==> src/rtl/alu_pipe.sv <==
// alu_pipe: two-stage pipelined ALU with a valid/ready handshake on both sides.
// Stage 1 captures the operand beat; stage 2 computes and registers the
// result together with the carry, compare and zero flags. Both stages advance
// together, so a stalled output holds the whole pipe.
module alu_pipe #(
  parameter int WIDTH = 16
) (
  input  logic             clk,
  input  logic             rst,
  input  logic             in_valid,
  output logic             in_ready,
  input  logic             carry_in,
  input  logic [WIDTH-1:0] in_a,
  input  logic [WIDTH-1:0] in_b,
  input  logic [3:0]       select,
  input  logic             mode,
  output logic             out_valid,
  input  logic             out_ready,
  output logic [WIDTH-1:0] alu_out,
  output logic             carry_out,
  output logic             compare,
  output logic             zero
);

  logic             advance;
  logic             s1_valid;
  logic [WIDTH-1:0] s1_a;
  logic [WIDTH-1:0] s1_b;
  logic             s1_cin;
  logic [3:0]       s1_sel;
  logic             s1_mode;
  logic             s2_valid;

  logic [WIDTH-1:0] op_x;
  logic [WIDTH-1:0] op_y;
  logic [WIDTH:0]   sum;
  logic [WIDTH-1:0] res;
  logic             res_carry;

  // The pipe moves whenever the output register is empty or being drained.
  assign advance   = !s2_valid || out_ready;
  assign in_ready  = advance;
  assign out_valid = s2_valid;

  // Stage 1: capture the operand beat; data regs need no reset since s1_valid gates them.
  always_ff @(posedge clk) begin
    if (rst) begin
      s1_valid <= 1'b0;
    end else if (advance) begin
      s1_valid <= in_valid;
      s1_a     <= in_a;
      s1_b     <= in_b;
      s1_cin   <= carry_in;
      s1_sel   <= select;
      s1_mode  <= mode;
    end
  end

  // Stage 2 datapath: logic ops directly, arithmetic as X + Y + cin at WIDTH+1 bits.
  always_comb begin
    op_x      = '0;
    op_y      = '0;
    sum       = '0;
    res       = '0;
    res_carry = 1'b0;
    if (s1_mode) begin
      case (s1_sel)
        4'b0000: res = ~s1_a;
        4'b0001: res = ~(s1_a | s1_b);
        4'b0010: res = ~s1_a & s1_b;
        4'b0011: res = '0;
        4'b0100: res = ~(s1_a & s1_b);
        4'b0101: res = ~s1_b;
        4'b0110: res = s1_a ^ s1_b;
        4'b0111: res = s1_a & ~s1_b;
        4'b1000: res = ~s1_a | s1_b;
        4'b1001: res = ~(s1_a ^ s1_b);
        4'b1010: res = s1_b;
        4'b1011: res = s1_a & s1_b;
        4'b1100: res = '1;
        4'b1101: res = s1_a | ~s1_b;
        4'b1110: res = s1_a | s1_b;
        default: res = s1_a;
      endcase
    end else begin
      case (s1_sel)
        4'b0000: begin op_x = s1_a;          op_y = '0;            end
        4'b0001: begin op_x = s1_a | s1_b;   op_y = '0;            end
        4'b0010: begin op_x = s1_a | ~s1_b;  op_y = '0;            end
        4'b0011: begin op_x = '0;            op_y = '1;            end
        4'b0100: begin op_x = s1_a;          op_y = s1_a & ~s1_b;  end
        4'b0101: begin op_x = s1_a | s1_b;   op_y = s1_a & ~s1_b;  end
        4'b0110: begin op_x = s1_a;          op_y = ~s1_b;         end
        4'b0111: begin op_x = s1_a & ~s1_b;  op_y = '1;            end
        4'b1000: begin op_x = s1_a;          op_y = s1_a & s1_b;   end
        4'b1001: begin op_x = s1_a;          op_y = s1_b;          end
        4'b1010: begin op_x = s1_a | ~s1_b;  op_y = s1_a & s1_b;   end
        4'b1011: begin op_x = s1_a & s1_b;   op_y = '1;            end
        4'b1100: begin op_x = s1_a;          op_y = s1_a;          end
        4'b1101: begin op_x = s1_a | s1_b;   op_y = s1_a;          end
        4'b1110: begin op_x = s1_a | ~s1_b;  op_y = s1_a;          end
        default: begin op_x = s1_a;          op_y = '1;            end
      endcase
      sum       = {1'b0, op_x} + {1'b0, op_y} + {{WIDTH{1'b0}}, s1_cin};
      res       = sum[WIDTH-1:0];
      res_carry = sum[WIDTH];
    end
  end

  // Stage 2: register result and flags; holds while the consumer stalls.
  always_ff @(posedge clk) begin
    if (rst) begin
      s2_valid  <= 1'b0;
      alu_out   <= '0;
      carry_out <= 1'b0;
      compare   <= 1'b0;
      zero      <= 1'b0;
    end else if (advance) begin
      s2_valid  <= s1_valid;
      alu_out   <= res;
      carry_out <= res_carry;
      compare   <= (s1_a == s1_b);
      zero      <= (res == '0);
    end
  end

endmodule
==> config.mk <==
export PLATFORM = ihp-sg13g2
export DESIGN_NAME = alu_pipe
export DESIGN_NICKNAME = d
export VERILOG_FILES = /design/src/rtl/alu_pipe.sv
export SDC_FILE = /design/constraint.sdc
export NUM_CORES = 1
export LEC_CHECK = 0
export BUFFER_PORTS_ARGS = -buffer_cell sg13g2_buf_2
export CELL_PAD_IN_SITES_DETAIL_PLACEMENT = 1
export CELL_PAD_IN_SITES_GLOBAL_PLACEMENT = 2
export CORE_MARGIN = 22
export CORE_UTILIZATION = 39
export DETAILED_ROUTE_END_ITERATION = 8
export PLACE_DENSITY = 0.91
export SLEW_MARGIN = 10
export SYNTH_ARGS = -nofsm -noshare
export SYNTH_HDL_FRONTEND = slang
export SYNTH_SLANG_ARGS = --single-unit
==> constraint.sdc <==
create_clock -name clk -period 2.42 [get_ports clk]
set_clock_uncertainty 0.05 [all_clocks]
set_input_delay 0.484 -clock clk [delete_from_list [all_inputs] [get_ports clk]]
set_output_delay 0.484 -clock clk [all_outputs]
set_load 0.03 [all_outputs]
# Word-level counts from Yosys, hierarchy flattened
# Index checks and enable logic that the tools add are counted.
# totals
elab_cells	59
output_inout_bits	21
register_bits	59
# op_classes
eq_ne	15
reduce_logical	11
muxes	7
bitwise_logic	13
add_sub_neg	2
# op_table
operator	count
$pmux 16 s15	1
$pmux 16 s6	1
$not 16->16	5
$pmux 16 s5	1
$and 16x16->16	3
$mux 16	3
$or 16x16->16	3
$eq 4x4->1 const B	7
$add 16x16->17	1
$add 17x1->17	1
$eq 16x16->1	1
$eq 4x3->1 const B	4
$logic_not 16->1	1
$xor 16x16->16	1
$reduce_or 3->1	4
$eq 4x2->1 const B	2
$eq 4x1->1 const B	1
$logic_not 4->1	1
$reduce_or 2->1	2
$reduce_and 2->1	1
$logic_not 1->1	1
$logic_or 1x1->1	1
$mux 1	1
$not 1->1	1

# Depth between registers and ports, before layout
# Gate-level depths: netlist (run 1).
# logic_depth
ltp_word	8
depth_mapped	13
ltp_nobuf	10

# Worst setup path before layout (run 1)
# Ideal clock, no wire load.
# synth_path
kind	register to register
from	register s1_b[0]
to	register zero
period_less_slack_ns	1.833
arrival_time_ns	1.654
required_time_ns	2.241
stages_incl_launch_ff	13
slack_ns	0.587
path_cell_list	dfrbpq_1 buf_16 mux2_1 o21ai_1 nand3_1 a221oi_1 buf_2 o21ai_1 a21o_1 a221oi_1 xnor2_1 nand4_1 o21ai_1
# synth_between
elab_chain_len	8
elab_cells_between_ends	20
cone_classes	2 x add/sub; 6 x mux; 11 x bitwise; 1 x reduce/logical
# synth_rtl
element	line	text
from (decl)	28	logic [WIDTH-1:0] s1_b;
from (signal assigned)	52	s1_b <= in_b;
$not 16->16	n/a	
$and 16x16->16 or $or 16x16->16 (tied branches)	n/a	
$pmux 16 s6 or $pmux 16 s5 (tied branches)	86	case (s1_sel)
$mux 16	66	if (s1_mode) begin
$add 16x16->17	104	sum = {1'b0, op_x} + {1'b0, op_y} + {{WIDTH{1'b0}}, s1_cin};
$add 17x1->17	104	
$mux 16 *	66	
$logic_not 16->1 *	123	zero <= (res == '0);
to (signal assigned)	123	
to (decl)	22	output logic zero
# Every way passes the cells marked *; elsewhere a longest branch is shown, timed or not. The select of a mux whose other input is x is not followed.
# A chain may end at the register's enable or synchronous reset.

# Final worst setup path (run 1)
# layout_path
from	register s1_sel[0]
to	register zero
# layout_between
elab_chain_len	8
elab_cells_between_ends	30
cone_classes	2 x add/sub; 14 x eq/ne; 6 x mux; 8 x reduce/logical
# layout_rtl
element	line	text
from (decl)	30	logic [3:0] s1_sel;
from (signal assigned)	54	s1_sel <= select;
$eq 4x2->1 (tied with other cells)	67, 86	
$reduce_or 3->1 (no source line) or $reduce_or 2->1 (tied branches)	n/a	
$pmux 16 s6 or $pmux 16 s5 (tied branches)	86	
$mux 16	66	
$add 16x16->17	104	
$add 17x1->17	104	
$mux 16 *	66	
$logic_not 16->1 *	123	
# Marks and branches as above.

==> out/results.ini, run 1 <==
[synth]
avgSynthCellArea_um2 = 15.8
seq_area_frac_synth = 0.387
mappedNetlistArea_um2 = 7480
synthFlopType = dfrbpq_1
ys_seq_elements = 59
yosysWarnings = 1
netlist.area_leader.share = 0.387
synthCells = 474
synth_cell_types = 32
yosys-top-cells-area = dfrbpq_1 39%, mux2_1 10%, mux4_1 6.6%
yosys.area.top_type = dfrbpq_1

[worst_setup_path]
critPathKind = reg2reg
path_cells = buf_1, inv_2, buf_1, mux4_1, nor4_1, nand2b_1, o21ai_1, nor4_1, nor2_1, xor2_1, nand4_1, o21ai_1
crit_fanout = 8
startpoint_type = register
worstPathRequired_ns = 2.58
cp-end-kind = register
cpPeakStageDelay_ns = 0.26
cp_slowest_cell = mux4_1
critPathArrivalTime_ns = 2.25

[place]
dp_hpwl_um = 13400
port_buffers = 62
dp_cells = 586
place.gp.congestion = 0.507
place_ws_ns = 0.355

[finish]
multiInputGateArea_um2 = 4040
layout-drive-gt1-share = 0.137
seq_area_um2 = 2890
fill_cells = 1345
final_nets = 647
diodes = 0
synthToLayoutAreaGrowth_pct = 16.5
layout_common_cells = 62 x buf_2, 59 x dfrbpq_1, 59 x tiehi
layout_commonest_cell = buf_2
fin_cells = 608

[sta]
fin_crit_sh = 0.866
drv_slew = 0
finalSetupViolations = 0
slew_headroom = 0.824
worst_pin_slew_ns = 0.441
fin_ws_ns = 0.325
fin_crit_ns = 2.10
drv_fanout = 1
whs_ns = 0.247
rsz0062_at_grt = false
fin_tns_setup_ns = 0
finalHoldViolCount = 0
clock.fmax_mhz = 477

[run_status]
violations = fanout limit
outcome = finished with violations

[clocking]
numCtsBuffers = 17
cts-root-buf = buf_4
htreeDepth = 4
clock_sinks = 59
clk_pin_slew_ns = 0.03
postCtsSetupBuffers = 0
cts_resized = 0
clk_latency_ns = 0.33
clock_path_buffers = 2
postCtsHoldBufs = 0
cts_tree = built

[run]
drv_cap = 0

[hold_path]
hold_class = reg2reg

[floorplanning]
initial_core_util = 0.397
core_um2 = 18800
fp.dieW_um = 182
dieArea_um2 = 33300
rows = 36
nWellTaps = 0
die_h_um = 182
pin_count = 63

[global_routing]
antenna_found_initial = 0
overflow = 0
grt_pass1_vias = 3874
grt_pass1_wl_um = 26000
grtUsageTotal = 0.0693
grt_max_degree = 17

[route]
wl_per_cell_um = 27.3
via_per_inst = 5.95
first_pass_iters = 4
drc = 0
routed_wl_um = 16600
drtAntennaViolNets = 0
vias = 3620
drt_iter0_drc = 173

[pwr]
p_per_area_nw_per_um2 = 372
leakagePower_nw = 612
peakVddDrop_mv = 4.89

-- report_power, final --
part | internal (mW) | switching [mW]
sequential | 1.49 | 0.108
clock | 0.504 | 0.288
combinational | 0.383 | 0.469
-- final timing paths --
check                          startpoint                       to  slack [ns]  cells after the start
hold reg to reg   alu_out[2]$_SDFFE_PP0P_  alu_out[2]$_SDFFE_PP0P_        0.25                      2
setup / recovery      s1_sel[0]$_DFFE_PP_        zero$_SDFFE_PP0P_        0.32                     12
setup reg to reg      s1_sel[0]$_DFFE_PP_        zero$_SDFFE_PP0P_        0.32                     12
hold / removal    alu_out[2]$_SDFFE_PP0P_  alu_out[2]$_SDFFE_PP0P_        0.25                      2
-- state kept, by name (all words and copies together), names as in the netlist, 4 cells and up --
name / flops
alu_out: 16
s1_a: 16
s1_b: 16
s1_sel: 4
-- metrics by stage --
step / power (mW) / instance area (um^2) / utilization
floorplan: 2.23 / 7900 / -
global placement: 2.44 / 8290 / 0.441
detailed placement: 2.46 / 8290 / 0.441
CTS: 3.28 / 8710 / 0.463
global route: 3.42 / 8710 / 0.463
finish: 3.24 / 8710 / 0.463
-- critical path: cells and delay by family, from the launching register on --
family,cells,cell delay (ns)
AOI/OAI and AO/OA,2,0.27
muxes,1,0.26
and+or+nand+nor,5,0.63
xor gates and xnor gates,1,0.14
buffers and inverters,3,0.40
DFF,1,0.21
-- logic make-up (layout without fill, tap and decap cells) --
| logic type | Yosys count | count (layout) | synth area share |
|---|---|---|---|
| compound gates | 91 | 91 | 0.118 |
| simple gates | 178 | 178 | 0.200 |
| other cells | 1 | 59 | 0.000971 |
| buf+inv | 63 | 139 | 0.0728 |
| mux | 56 | 56 | 0.171 |
| flops | 59 | 59 | 0.387 |
| xor+xnor | 26 | 26 | 0.0505 |
-- final cells by class --
class                   count  area share
tie cells                  59      0.0492
flip-flops and latches     59       0.332
clock buffers              17      0.0450
multi-input cells         351       0.463
repair buffers            100      0.0963
clock inverters             5     0.00312
inverters                  17      0.0112
-- synth_stat cells, drive strengths merged, types with 5 or more instances --
cell type  count
dfrbpq        59
a221oi         5
inv           17
nor3          12
nor4           8
a21oi         27
nand2         43
o21ai         46
or2            5
nor2b         10
xor2           8
mux4          13
a22oi          9
buf           46
mux2          43
nand2b        14
and2           6
nor2          56
nand3         12
xnor2         18
-- metal layers --
layer | GRT usage | vias up | wire length, um
Metal1 | - | 1895 | -
Metal2 | 0.173 | 1660 | 8700
Metal3 | 0.111 | 65 | 7470
Metal4 | 0.000543 | 0 | 425
Metal5 | 0 | - | 0
(Power assumes the default switching activity.)
==> inputs of run 2 (changes only) <==
--- a/config.mk
+++ b/config.mk
@@ -5,11 +5,12 @@
 export SDC_FILE = /design/constraint.sdc
 export NUM_CORES = 1
 export LEC_CHECK = 0
+export ABC_AREA = 1
 export BUFFER_PORTS_ARGS = -buffer_cell sg13g2_buf_2
 export CELL_PAD_IN_SITES_DETAIL_PLACEMENT = 1
 export CELL_PAD_IN_SITES_GLOBAL_PLACEMENT = 2
 export CORE_MARGIN = 22
-export CORE_UTILIZATION = 39
+export CORE_UTILIZATION = 36
 export DETAILED_ROUTE_END_ITERATION = 8
 export PLACE_DENSITY = 0.91
 export SLEW_MARGIN = 10
==> out/results.ini, run 2 <==
[worst_setup_path]
crit_top_cell = nand2_2
critPathArrivalTime_ns = 2.40  ; was 2.25 ns
cp_slowest_cell = dfrbpq_2  ; was mux4_1
crit_fanout = 7  ; was 8
worstSetupPathDepth = 24  ; was 12
worstPathRequired_ns = 2.55  ; was 2.58 ns
cpPeakStageDelay_ns = 0.20  ; was 0.26 ns
cp-end-kind = register  ; unchanged
critPathKind = reg2reg  ; unchanged
startpoint_type = register  ; unchanged
worst_path_dominant_cell_family = simple AND/OR/NAND/NOR gates  ; unchanged
crit_buf_inv = 5  ; was 3
ff2ff_path_depth = 24  ; was 12
path_cells = inv_4, nand2_2, buf_1, nand2_2, buf_2, inv_2, a221oi_1, inv_1, nand2_2, nand3_1, nand3_1, nand3_1, nand3_1, nand2_1, nand2_2, nand2_2, nand2_2, nand2_2, nor2_2, xnor2_1, nand2_2, nor2_2, nand2_2, a21oi_2  ; was buf_1, inv_2, buf_1, mux4_1, nor4_1, nand2b_1, o21ai_1, nor4_1, nor2_1, xor2_1, nand4_1, o21ai_1

[synth]
synth-xor-area-share = 0.0197  ; was 0.0505
synth_comb_area_leader = simple AND/OR/NAND/NOR gates  ; unchanged
synth-compound-area-share = 0.204  ; was 0.118
yosys.area.top_type = dfrbpq_1  ; unchanged
synthFlopType = dfrbpq_1  ; unchanged
netlist.area_leader.share = 0.357  ; was 0.387
yosys.area_share.simple = 0.341  ; was 0.200
yosysWarnings = 1  ; unchanged
yosys-top-cells-area = dfrbpq_1 36%, nand2_1 15%, o21ai_1 11%  ; was dfrbpq_1 39%, mux2_1 10%, mux4_1 6.6%
synthCells = 679  ; was 474
seq_area_frac_synth = 0.357  ; was 0.387
mappedNetlistArea_um2 = 8100  ; was 7480 um^2
synth.most_common_cell = nand2_1  ; was dfrbpq_1
muxShareOfSynthArea = 0  ; was 0.171
synth_cell_types = 32  ; unchanged
ys_seq_elements = 59  ; unchanged
synth_common_cells = 166 x nand2_1, 96 x o21ai_1, 63 x inv_1  ; was 59 x dfrbpq_1, 56 x nor2_1, 46 x o21ai_1
avgSynthCellArea_um2 = 11.9  ; was 15.8 um^2

[floorplanning]
nWellTaps = 0  ; unchanged
pin_count = 63  ; unchanged
die_h_um = 194  ; was 182 um
initial_core_util = 0.367  ; was 0.397
rows = 39  ; was 36
fp.dieW_um = 194  ; was 182 um
dieArea_um2 = 37700  ; was 33300 um^2
core_um2 = 22100  ; was 18800 um^2

[global_routing]
antenna_found_initial = 0  ; unchanged
grt_max_degree = 17  ; unchanged
grt_pass1_vias = 5187  ; was 3874
grt_pass1_wl_um = 32500  ; was 26000 um
grtUsageTotal = 0.0757  ; was 0.0693
overflow = 0  ; unchanged

[clocking]
cts-root-buf = buf_8  ; was buf_4
clock_path_buffers = 2  ; unchanged
clk_latency_ns = 0.30  ; was 0.33 ns
postCtsHoldBufs = 0  ; unchanged
clk_pin_slew_ns = 0.03  ; about the same
clock_sinks = 59  ; unchanged
htreeDepth = 4  ; unchanged
cts_tree = built  ; unchanged
numCtsBuffers = 17  ; unchanged

[pwr]
p_per_area_nw_per_um2 = 393  ; was 372 nW/um^2
total_power_mw = 4.07  ; was 3.24 mW
peakVddDrop_mv = 8.14  ; was 4.89 mV
leakagePower_nw = 697  ; was 612 nW

[finish]
layout_common_cells = 145 x nand2_1, 96 x o21ai_1, 75 x buf_2  ; was 62 x buf_2, 59 x dfrbpq_1, 59 x tiehi
diodes = 0  ; unchanged
reg.largest.list = alu_out: 16 flops, s1_a: 16 flops, s1_b: 16 flops  ; unchanged
synthToLayoutAreaGrowth_pct = 27.6  ; was 16.5%
layout_commonest_cell = nand2_1  ; was buf_2
final_nets = 907  ; was 647
fin_cells = 868  ; was 608
final_util = 0.468  ; was 0.463
layout-drive-gt1-share = 0.195  ; was 0.137

[route]
drtAntennaViolNets = 0  ; unchanged
drt_iter0_drc = 256  ; was 173
vias = 5118  ; was 3620
routed_wl_um = 21600  ; was 16600 um
first_pass_iters = 4  ; unchanged
wl_per_cell_um = 24.8  ; was 27.3 um
drc = 0  ; unchanged
via_per_inst = 5.90  ; was 5.95

[sta]
slew_headroom = 0.860  ; was 0.824
fin_crit_sh = 0.940  ; was 0.866
finalHoldViolCount = 0  ; unchanged
drv_slew = 0  ; unchanged
drv_fanout = 1  ; unchanged
worst_pin_slew_ns = 0.350  ; was 0.441 ns
clock.fmax_mhz = 439  ; was 477 MHz
rsz0062_at_grt = true  ; was false
finalSetupViolations = 0  ; unchanged
fin_crit_ns = 2.28  ; was 2.10 ns

[run_status]
violations = fanout limit  ; unchanged
outcome = finished with violations  ; unchanged

[run]
drv_cap = 0  ; unchanged

[place]
dp_cells = 809  ; was 586
dp_hpwl_um = 16700  ; was 13400 um
port_buffers = 62  ; unchanged
place.gp.congestion = 0.500  ; was 0.507

[hold_path]
whs_path_depth = 2  ; unchanged
hold_class = reg2reg  ; unchanged

run 2: cell types whose count changed in the layout (fill, tap and decap cells not counted), sizes merged, moves of 26 or more:
cell	before	now
a21oi	27	53
inv	22	72
nand3	12	46
buf	117	156
o21ai	46	96
mux2	43	0
nand2	43	183
run 2: tightest hold or removal path, delay by kind of cell (launching register included):
kind / cells / cell delay (ns)
AND/OR/NAND/NOR: 2 / 0.08
flip-flops: 1 / 0.17
run 2: cell type report:
type                    instances  area, um^2
fillers                      1669       11700
multi-input cells             522        4690
flip-flops and latches         59        2900
repair buffers                139        1140
clock buffers                  17         749
tie cells                      59         428
inverters                      67         399
clock inverters                 5        27.2
run 2: repair_timing:
item                                    in CTS  in global routing
resized for setup                            0                 50
setup buffers                                0                 37
endpoints found under the setup margin       0                  6
run 2: cell families (layout without fill, tap and decap cells):
kind of cell	Yosys count	after routing
buffers and inverters	97	228
AO/OA/AOI/OAI	173	173
other	1	59
flip-flops	59	59
XOR/XNOR	11	11
AND/OR/NAND/NOR	338	338
run 2: metal layers:
layer / up-vias / GRT usage / wire, um
Metal4: 0 / 0.00205 / 1010
Metal3: 157 / 0.121 / 9380
Metal5: - / 0 / 0
Metal1: 2617 / - / -
Metal2: 2344 / 0.187 / 11200
run 2: through the flow:
step / TNS (ns) / hold slack (ns) / worst slack, ns / instance area, um^2
floorplan: 0 / 0.220 / 0.432 / 8530
global placement: 0 / 0.235 / 0.102 / 9130
detailed placement: 0 / 0.242 / 0.0505 / 9130
CTS: 0 / 0.253 / 0.0153 / 9910
global route: -0.338 / 0.248 / -0.114 / 10300
finish: 0 / 0.242 / 0.144 / 10300
run 2: path summary, 6_finish.rpt:
check	from	endpoint	slack (ns)
worst max register to register	s1_sel[2]$_DFFE_PP_	zero$_SDFFE_PP0P_	0.14
worst max-delay path	s1_sel[2]$_DFFE_PP_	zero$_SDFFE_PP0P_	0.14
worst min register to register	carry_out$_SDFFE_PP0P_	carry_out$_SDFFE_PP0P_	0.24
worst min-delay path	carry_out$_SDFFE_PP0P_	carry_out$_SDFFE_PP0P_	0.24
run 2: where the power goes:
group / switching (mW) / internal [mW]
Clock: 0.391 / 0.994
Combinational: 0.698 / 0.390
Sequential: 0.0819 / 1.51
Total: 1.17 / 2.89
==> inputs of run 3 (changes only) <==
--- a/config.mk
+++ b/config.mk
@@ -10,9 +10,9 @@
 export CELL_PAD_IN_SITES_DETAIL_PLACEMENT = 1
 export CELL_PAD_IN_SITES_GLOBAL_PLACEMENT = 2
 export CORE_MARGIN = 22
-export CORE_UTILIZATION = 36
+export CORE_UTILIZATION = 38
 export DETAILED_ROUTE_END_ITERATION = 8
-export PLACE_DENSITY = 0.91
+export PLACE_DENSITY = 0.95
 export SLEW_MARGIN = 10
 export SYNTH_ARGS = -nofsm -noshare
 export SYNTH_HDL_FRONTEND = slang
==> constraint.sdc (replaced) <==
create_clock -name clk -period 2.8 [get_ports clk]
set_clock_uncertainty 0.05 [all_clocks]
set_input_delay 0.56 -clock clk [delete_from_list [all_inputs] [get_ports clk]]
set_output_delay 0.56 -clock clk [all_outputs]
set_load 0.03 [all_outputs]
==> out/results.ini, run 3 (synthesized netlist as in run 2, its figures left out) <==
[floorplanning]
dieArea_um2 = 36100  ; was 37700 um^2
die_h_um = 190  ; was 194 um
fp.dieW_um = 190  ; was 194 um
core_um2 = 21000  ; was 22100 um^2
nWellTaps = 0  ; unchanged
pin_count = 63  ; unchanged
initial_core_util = 0.387  ; was 0.367
rows = 38  ; was 39

[route]
drc = 0  ; unchanged
drt_iter0_drc = 316  ; was 256
vias = 4870  ; was 5118
dr_wl_metal4_um = 1110  ; was 1010 um
via_per_inst = 5.89  ; was 5.90
wl_metal2_um = 10300  ; was 11200 um
routed_wl_um = 20700  ; was 21600 um
drtAntennaViolNets = 0  ; unchanged
first_pass_iters = 4  ; unchanged
highest_layer = Metal4  ; unchanged
wl_per_cell_um = 25.0  ; was 24.8 um
wl_metal3_um = 9230  ; was 9380 um

[clocking]
cts_resized = 0  ; unchanged
clk_pin_slew_ns = 0.03  ; about the same
numCtsBuffers = 17  ; unchanged
htreeDepth = 4  ; unchanged
clock_sinks = 59  ; unchanged
clock_path_buffers = 2  ; unchanged
postCtsSetupBuffers = 0  ; unchanged
cts-root-buf = buf_8  ; unchanged
cts_tree = built  ; unchanged
postCtsHoldBufs = 0  ; unchanged
clk_latency_ns = 0.30  ; about the same

[finish]
layout_commonest_cell = nand2_1  ; unchanged
final_nets = 866  ; was 907
reg.largest.list = alu_out: 16 flops, s1_a: 16 flops, s1_b: 16 flops  ; unchanged
fill_cells = 1621  ; was 1669
layout_common_cells = 166 x nand2_1, 96 x o21ai_1, 68 x inv_1  ; was 145 x nand2_1, 96 x o21ai_1, 75 x buf_2
seq_area_um2 = 2890  ; was 2900 um^2
multiInputGateArea_um2 = 4570  ; was 4690 um^2
fin_cells = 827  ; was 868
synthToLayoutAreaGrowth_pct = 21.8  ; was 27.6%
layout-drive-gt1-share = 0.137  ; was 0.195
diodes = 0  ; unchanged

[worst_setup_path]
worst_path_dominant_cell_family = simple AND/OR/NAND/NOR gates  ; unchanged
path_cells = nand2_2, nor2_2, nand2_1, a21oi_1, inv_1, nand2_1, nand2b_2, nand3_1, nand3_1, nand3_1, nand3_1, nand3_1, xor2_1, nand3b_1, nor3_1, nand3_1, nor2_2, nand2_2, nor2_2, nand2_1, a21oi_2  ; was inv_4, nand2_2, buf_1, nand2_2, buf_2, inv_2, a221oi_1, inv_1, nand2_2, nand3_1, nand3_1, nand3_1, nand3_1, nand2_1, nand2_2, nand2_2, nand2_2, nand2_2, nor2_2, xnor2_1, nand2_2, nor2_2, nand2_2, a21oi_2
r2r_slack_ns = 0.34  ; was 0.14 ns
startpoint_type = register  ; unchanged
crit_buf_inv = 1  ; was 5
worstPathRequired_ns = 2.93  ; was 2.55 ns
cpPeakStageDelay_ns = 0.24  ; was 0.20 ns
cp_slowest_cell = dfrbpq_1  ; was dfrbpq_2
critPathArrivalTime_ns = 2.59  ; was 2.40 ns
critPathKind = reg2reg  ; unchanged
crit_fanout = 8  ; was 7
crit_top_cell = nand3_1  ; was nand2_2
cp-end-kind = register  ; unchanged

[global_routing]
antenna_found_initial = 0  ; unchanged
grt_pass1_wl_um = 32900  ; was 32500 um
grtUsageTotal = 0.0787  ; was 0.0757
grt_pass1_vias = 5209  ; was 5187
grt_max_degree = 17  ; unchanged
overflow = 0  ; unchanged

[place]
port_buffers = 62  ; unchanged
dp_cells = 805  ; was 809
dp_hpwl_um = 16700  ; about the same
place.gp.congestion = 0.522  ; was 0.500

[pwr]
intPower_mw = 2.46  ; was 2.89 mW
pwr-share-clk = 0.345  ; was 0.341
p_comb_frac = 0.255  ; was 0.268
p_per_area_nw_per_um2 = 347  ; was 393 nW/um^2
peakVddDrop_mv = 6.14  ; was 8.14 mV
leakagePower_nw = 653  ; was 697 nW
power.sequential.fraction = 0.400  ; was 0.392
p_switching_uw = 968  ; was 1.17 mW
switching_share = 0.282  ; was 0.288

[sta]
fin_tns_setup_ns = 0  ; unchanged
drv_fanout = 1  ; unchanged
finalHoldViolCount = 0  ; unchanged
slew_headroom = 0.860  ; about the same
rsz0062_at_grt = false  ; was true
worst_pin_slew_ns = 0.352  ; was 0.350 ns
fin_crit_sh = 0.879  ; was 0.940
finalSetupViolations = 0  ; unchanged
drv_slew = 0  ; unchanged
clock.fmax_mhz = 407  ; was 439 MHz
fin_crit_ns = 2.46  ; was 2.28 ns

[run]
drv_cap = 0  ; unchanged

[hold_path]
hold_class = reg2reg  ; unchanged

[run_status]
violations = fanout limit  ; unchanged
outcome = finished with violations  ; unchanged

[run 3: power by group through the flow]
| stage | Clock (mW) | Combinational, mW | Sequential, mW |
|---|---|---|---|
| final | 1.18 | 0.873 | 1.37 |
| after CTS | 1.21 | 0.877 | 1.37 |
| after global routing | 1.24 | 0.983 | 1.39 |
| after floorplan | 0 | 0.566 | 1.42 |
| after global placement | 0 | 0.839 | 1.38 |
| after detailed placement | 0 | 0.868 | 1.38 |
[run 3: worst reg2reg max path: stages, from the launching register on]
cell      delay, ns
dfrbpq_1       0.24
nand2_2        0.18
nor2_2         0.25
nand2_1        0.10
a21oi_1        0.12
inv_1          0.07
nand2_1        0.05
nand2b_2       0.08
nand3_1        0.06
nand3_1        0.09
nand3_1        0.08
nand3_1        0.11
nand3_1        0.07
xor2_1         0.14
nand3b_1       0.11
nor3_1         0.11
nand3_1        0.13
nor2_2         0.09
nand2_2        0.05
nor2_2         0.06
nand2_1        0.07
a21oi_2        0.06
[run 3: path summary, 6_finish.rpt]
path	startpoint	endpoint	depth (start not counted)
setup / recovery	s1_sel[0]$_DFFE_PP_	zero$_SDFFE_PP0P_	21
hold / removal	s1_valid$_SDFFE_PP0P_	s1_valid$_SDFFE_PP0P_	2
setup reg to reg	s1_sel[0]$_DFFE_PP_	zero$_SDFFE_PP0P_	21
hold reg to reg	s1_valid$_SDFFE_PP0P_	s1_valid$_SDFFE_PP0P_	2
[run 3: layout make-up]
class                      count  area share
sequential                    59       0.293
clock buffer                  17      0.0759
timing repair buffer          98      0.0834
clock inverter                 5     0.00276
multi-input combinational    522       0.463
tie                           59      0.0434
inverter                      67      0.0384
[run 3: metal layers]
| layer | track usage | vias to the layer above |
|---|---|---|
| Metal1 | - | 2538 |
| Metal2 | 0.191 | 2198 |
| Metal3 | 0.125 | 134 |
| Metal4 | 0.00697 | 0 |
| Metal5 | 0 | - |
[run 3: metrics by stage]
stage          setup slack, ns  utilization  total power [mW]  cell area, um^2  hold slack [ns]
3_5_place_dp             0.328        0.434              2.25             9100            0.241
5_1_grt                0.00944        0.471              3.61             9870            0.264
6_report                 0.340        0.471              3.43             9870            0.246
4_1_cts                  0.335        0.471              3.46             9870            0.250
3_3_place_gp             0.397        0.434              2.22             9100            0.235
2_1_floorplan            0.812            -              1.99             8530            0.220
